===== config.mk =====
export PLATFORM = ihp-sg13g2
export DESIGN_NAME = product_accumulator
export DESIGN_NICKNAME = d
export VERILOG_FILES = /design/src/rtl/product_accumulator_pkg.sv /design/src/rtl/product_accumulator.sv
export SDC_FILE = /design/constraint.sdc
export NUM_CORES = 1
export LEC_CHECK = 0
export ABC_AREA = 1
export ABC_CLOCK_PERIOD_IN_PS = 2900
export BUFFER_PORTS_ARGS = -buffer_cell sg13g2_buf_4
export CAP_MARGIN = 20
export CELL_PAD_IN_SITES_DETAIL_PLACEMENT = 2
export CELL_PAD_IN_SITES_GLOBAL_PLACEMENT = 2
export CORE_UTILIZATION = 35
export CTS_BUF_LIST = sg13g2_buf_4
export CTS_CLUSTER_DIAMETER = 40
export DETAILED_ROUTE_END_ITERATION = 8
export PLACE_DENSITY = 0.82
export SLEW_MARGIN = 40
export SYNTH_ARGS = -nofsm -noshare
export SYNTH_HDL_FRONTEND = slang
export SYNTH_SLANG_ARGS = --single-unit

===== constraint.sdc =====
create_clock -name clk -period 2.9 [get_ports clk]
set_input_delay 0.145 -clock clk [delete_from_list [all_inputs] [get_ports clk]]
set_output_delay 0.145 -clock clk [all_outputs]
set_load 0.005 [all_outputs]

===== src/rtl/product_accumulator_pkg.sv =====
// Shared types and default sizing for the product accumulator.
// Holds the FSM state encoding and the width defaults used by the top.
package product_accumulator_pkg;

    typedef enum logic [1:0] {
        StIdle = 2'd0,
        StAcc  = 2'd1,
        StDone = 2'd2
    } acc_state_e;

    localparam int unsigned DefPw = 16;
    localparam int unsigned DefAw = 24;
    localparam int unsigned LenW  = 8;

endpackage


===== src/rtl/product_accumulator.sv =====
// Sums a run of unsigned products into a wrapping accumulator with a sticky carry-out flag.
// Handshakes products in on in_valid/in_ready and the result out on out_valid/out_ready.
module product_accumulator
    import product_accumulator_pkg::*;
#(
    parameter int unsigned PW = DefPw,
    parameter int unsigned AW = DefAw
) (
    input  logic            clk,
    input  logic            rst_n,
    input  logic            start,
    input  logic [LenW-1:0] len,
    input  logic            in_valid,
    output logic            in_ready,
    input  logic [PW-1:0]   in_data,
    output logic            out_valid,
    input  logic            out_ready,
    output logic [AW-1:0]   sum,
    output logic            ovf,
    output logic            busy
);

    acc_state_e      r_state;
    logic [LenW-1:0] r_cnt;
    logic [AW-1:0]   r_sum;
    logic            r_ovf;
    logic            r_in_ready;
    logic            r_out_valid;
    logic            r_busy;

    logic            w_accept;
    logic [AW:0]     w_add;

    assign w_accept = in_valid & r_in_ready;
    // One extra bit on the adder captures the carry out of AW bits for ovf.
    assign w_add    = {1'b0, r_sum} + {{(AW + 1 - PW){1'b0}}, in_data};

    always_ff @(posedge clk) begin
        if (!rst_n) begin
            r_state     <= StIdle;
            r_cnt       <= '0;
            r_sum       <= '0;
            r_ovf       <= 1'b0;
            r_in_ready  <= 1'b0;
            r_out_valid <= 1'b0;
            r_busy      <= 1'b0;
        end else begin
            case (r_state)
                StIdle: begin
                    if (start) begin
                        r_sum  <= '0;
                        r_ovf  <= 1'b0;
                        r_busy <= 1'b1;
                        if (len != '0) begin
                            r_cnt      <= len;
                            r_state    <= StAcc;
                            r_in_ready <= 1'b1;
                        end else begin
                            r_state     <= StDone;
                            r_out_valid <= 1'b1;
                        end
                    end
                end
                StAcc: begin
                    if (w_accept) begin
                        r_sum <= w_add[AW-1:0];
                        r_ovf <= r_ovf | w_add[AW];
                        r_cnt <= r_cnt - 1'b1;
                        if (r_cnt == LenW'(1)) begin
                            r_state     <= StDone;
                            r_in_ready  <= 1'b0;
                            r_out_valid <= 1'b1;
                        end
                    end
                end
                StDone: begin
                    if (out_ready) begin
                        r_state     <= StIdle;
                        r_out_valid <= 1'b0;
                        r_busy      <= 1'b0;
                    end
                end
                default: begin
                    r_state     <= StIdle;
                    r_in_ready  <= 1'b0;
                    r_out_valid <= 1'b0;
                    r_busy      <= 1'b0;
                end
            endcase
        end
    end

    assign in_ready  = r_in_ready;
    assign out_valid = r_out_valid;
    assign sum       = r_sum;
    assign ovf       = r_ovf;
    assign busy      = r_busy;

endmodule

==> results_dict.tcl <==
set metrics [dict create \
    wl_metal4_um 15 \
    max_freq_mhz 506 \
    hold_viol_final 0 \
    coreArea_sq_um 12400 \
    ys_warn_count 1 \
    cts_root_buffer "buf_4" \
    track_usage_pct 7.19 \
    fin_skew_ns 0.00738 \
    clock_latency_ns 0.23 \
    avgRoutedWirePerCell_um 23.7 \
    antenna_found_initial 0 \
    grt_setup_unrepaired "false" \
    synth.yosys.seq_area_share_pct 41.2 \
    synth_area_sq_um 4520 \
    fin_cells 458 \
    place.gp.congestion 0.475 \
    synthSimpleGateAreaFrac_pct 35.2 \
    syn-instance-count 349 \
    worstMarginPinSlew_ns 0.334 \
    netlist.top_cell.by_area "dfrbpq_1" \
    grt_pass1_vias 2733 \
    critPathLaunchType "flop" \
    dp_hpwl_mm 8.92 \
    crit_fanout 8 \
    die_h_um 149 \
    cts_buffer_depth 2 \
    path_delay_family "simple AND/OR/NAND/NOR gates" \
    portBuffers 56 \
    dp_cells 447 \
    relSlewSlack_pct 86.7 \
    ys_top_cells_by_count "75 x nand2_1, 45 x a21oi_1, 38 x dfrbpq_1" \
    slew_violations 0 \
    cts_buffers 9 \
    critPathArrivalTime_ns 2.08 \
    fanout_violations 0 \
    cts_setup_buffers 0 \
    wl_metal2_mm 6.45 \
    cts_num_sinks 38 \
    setup_tns_ns 0 \
    synth_comb_area_leader "simple AND/OR/NAND/NOR gates" \
    grt_max_degree 9 \
    synth-seq-cells 38 \
    ant_nets 0 \
    route.metal3.wl_mm 4.39 \
    synthMuxAreaShare_pct 0 \
    outcome "finished, final reports clean" \
    criticalPathCategory "flop to flop" \
    path_clk_slew_ns 0.04 \
    start_util_pct 36.4 \
    dieArea_sq_um 22100 \
    num_io_pins 57 \
    gr-total-overflow 0 \
    finalCritPeriodShare_pct 68.1 \
    drt-total-wl_mm 10.8 \
    crit_buf_inv 0 \
    cts-resized-gates 0 \
    synth-xor-area-share_pct 2.57 \
    routed_via_density 5.38 \
    drt-initial-drc-count 108 \
    worstPathRequired_ns 3.00 \
    hp-class "input port to flop" \
    cap_violations 0 \
    period_needed_ns 1.98 \
    synth_top_area_share_pct 41.2 \
    drive_gt1_share_pct 19.7 \
    cpMostUsedCell "nand2_2" \
    fill_cells 867 \
    tritoncts "built" \
    powerDensity_nw_per_um2 230 \
    grt_pass1_wl_mm 18.1 \
    setup_viol 0 \
    vias 2463 \
    yosys-top-cells-area "dfrbpq_1 41%, nand2_1 12%, a21oi_1 9.0%" \
    synth.most_common_cell "nand2_1" \
    taps 0 \
    first_pass_iters 4 \
    crit_chain "nand2_2 -> o21ai_1 -> nand2_1 -> nand2_2 -> nand2_2 -> nand2_2 -> nand2_2 -> nand2_2 -> nand2_2 -> nand2_2 -> nand3_1 -> nand2_2 -> nand2_2 -> nand2_2 -> nand2_2 -> nand2_2 -> nand2_2 -> nand2_2 -> nand2_2 -> nand2_2 -> nand4_1 -> nor2_1 -> nor2_1 -> nor2_1" \
    antenna_cells 0 \
    rows 29 \
    die_w_um 149 \
    critical_path.slowest_cell "dfrbpq_1" \
    area_delta_synth_final_pct 27.9 \
    cp-end-kind "flop" \
    ir_drop_v 0.00302 \
    syn_area_per_cell_sq_um 12.9 \
    synth_compound_area_share_pct 16.1 \
    power.leakage_nw 428 \
    htreeDepth 3 \
    cts_hold_buffers 0 \
    drc 0 \
    final_net_count 487 \
    slowest_delay_ns 0.21 \
    synthFlopType "dfrbpq_1" \
    synth_cell_types 26 \
]
power breakdown:
part           switching (mW)  internal [mW]  total [mW]
Clock                   0.128          0.116       0.245
Sequential             0.0291          0.775       0.804
Combinational           0.172          0.108       0.280
layout by cell type (no fill, tap or decap), types with 2 or more instances in the layout:
cell      netlist  routed
nand2_1        75      75
buf_4           0      65
a21oi_1        45      45
dfrbpq_1       38      38
tiehi           1      38
nor2_1         32      32
inv_1          27      29
o21ai_1        26      26
nand2_2        20      20
nand3_1        19      19
buf_1           8      13
or2_1           8       8
nand2b_1        7       7
nor3_1          6       6
nor4_1          5       5
and2_1          5       5
nor2b_1         5       5
xor2_1          5       5
nand3b_1        3       3
a221oi_1        3       3
xnor2_1         3       3
nand2b_2        2       2
a21o_1          2       2
stage by stage:
step | hold WS [ns] | utilization [%] | setup WS, ns | area (sq um) | power [mW]
finish | 0.120 | 46.5 | 0.924 | 5780 | 1.33
global route | 0.0909 | 46.5 | 0.651 | 5780 | 1.41
CTS | 0.108 | 46.5 | 0.896 | 5780 | 1.34
detailed placement | 0.315 | 45.4 | 0.919 | 5630 | 1.10
global placement | 0.303 | 45.4 | 0.957 | 5630 | 1.08
floorplan | 0.274 | - | 1.19 | 4780 | 0.981
final cells by class:
cell class                      count  area [sq um]  share of cell area, %
Multi-Input combinational cell    274          2430                   42.2
Sequential cell                    38          1860                   32.2
Timing Repair Buffer               69           907                   15.7
Tie cell                           38           276                   4.78
Inverter                           28           154                   2.67
Clock buffer                        9           131                   2.26
Clock inverter                      2          10.9                  0.189
kinds of logic (layout without fill, tap and decap cells):
family                    Yosys count  in the layout
xor gates and xnor gates            8              8
buffers and inverters              36            108
DFF                                38             38
AOI/OAI and AO/OA                  77             77
other                               1             38
and+or+nand+nor                   189            189
registers in the layout, indices dropped and copies added (netlist names):
register and cells:
out_valid 1, in_ready 1, r_state 2, r_cnt 8
sum 24, ovf 1, busy 1
path summary, 6_finish.rpt:
path                                  from      to  slack (ns)  depth (start not counted)
worst max-delay path                sum[0]     ovf        0.92                         24
worst min register to register      sum[0]  sum[0]        0.32                          2
worst max register to register      sum[0]     ovf        0.92                         24
worst min-delay path            in_data[0]  sum[0]        0.12                          3
layer usage:
metal | track usage (%) | up-vias | part of all wire (%)
Metal1 | - | 1362 | -
Metal2 | 19.5 | 1095 | 59
Metal3 | 10.3 | 6 | 40
Metal4 | 0 | 0 | 0.14
Metal5 | 0 | - | 0
worst min-delay path, cell delays in order:
cell,delay [ns]
buf_4,0.06
a21oi_1,0.07
nor3_1,0.04
Note: power is estimated with default switching activity, not from simulation.
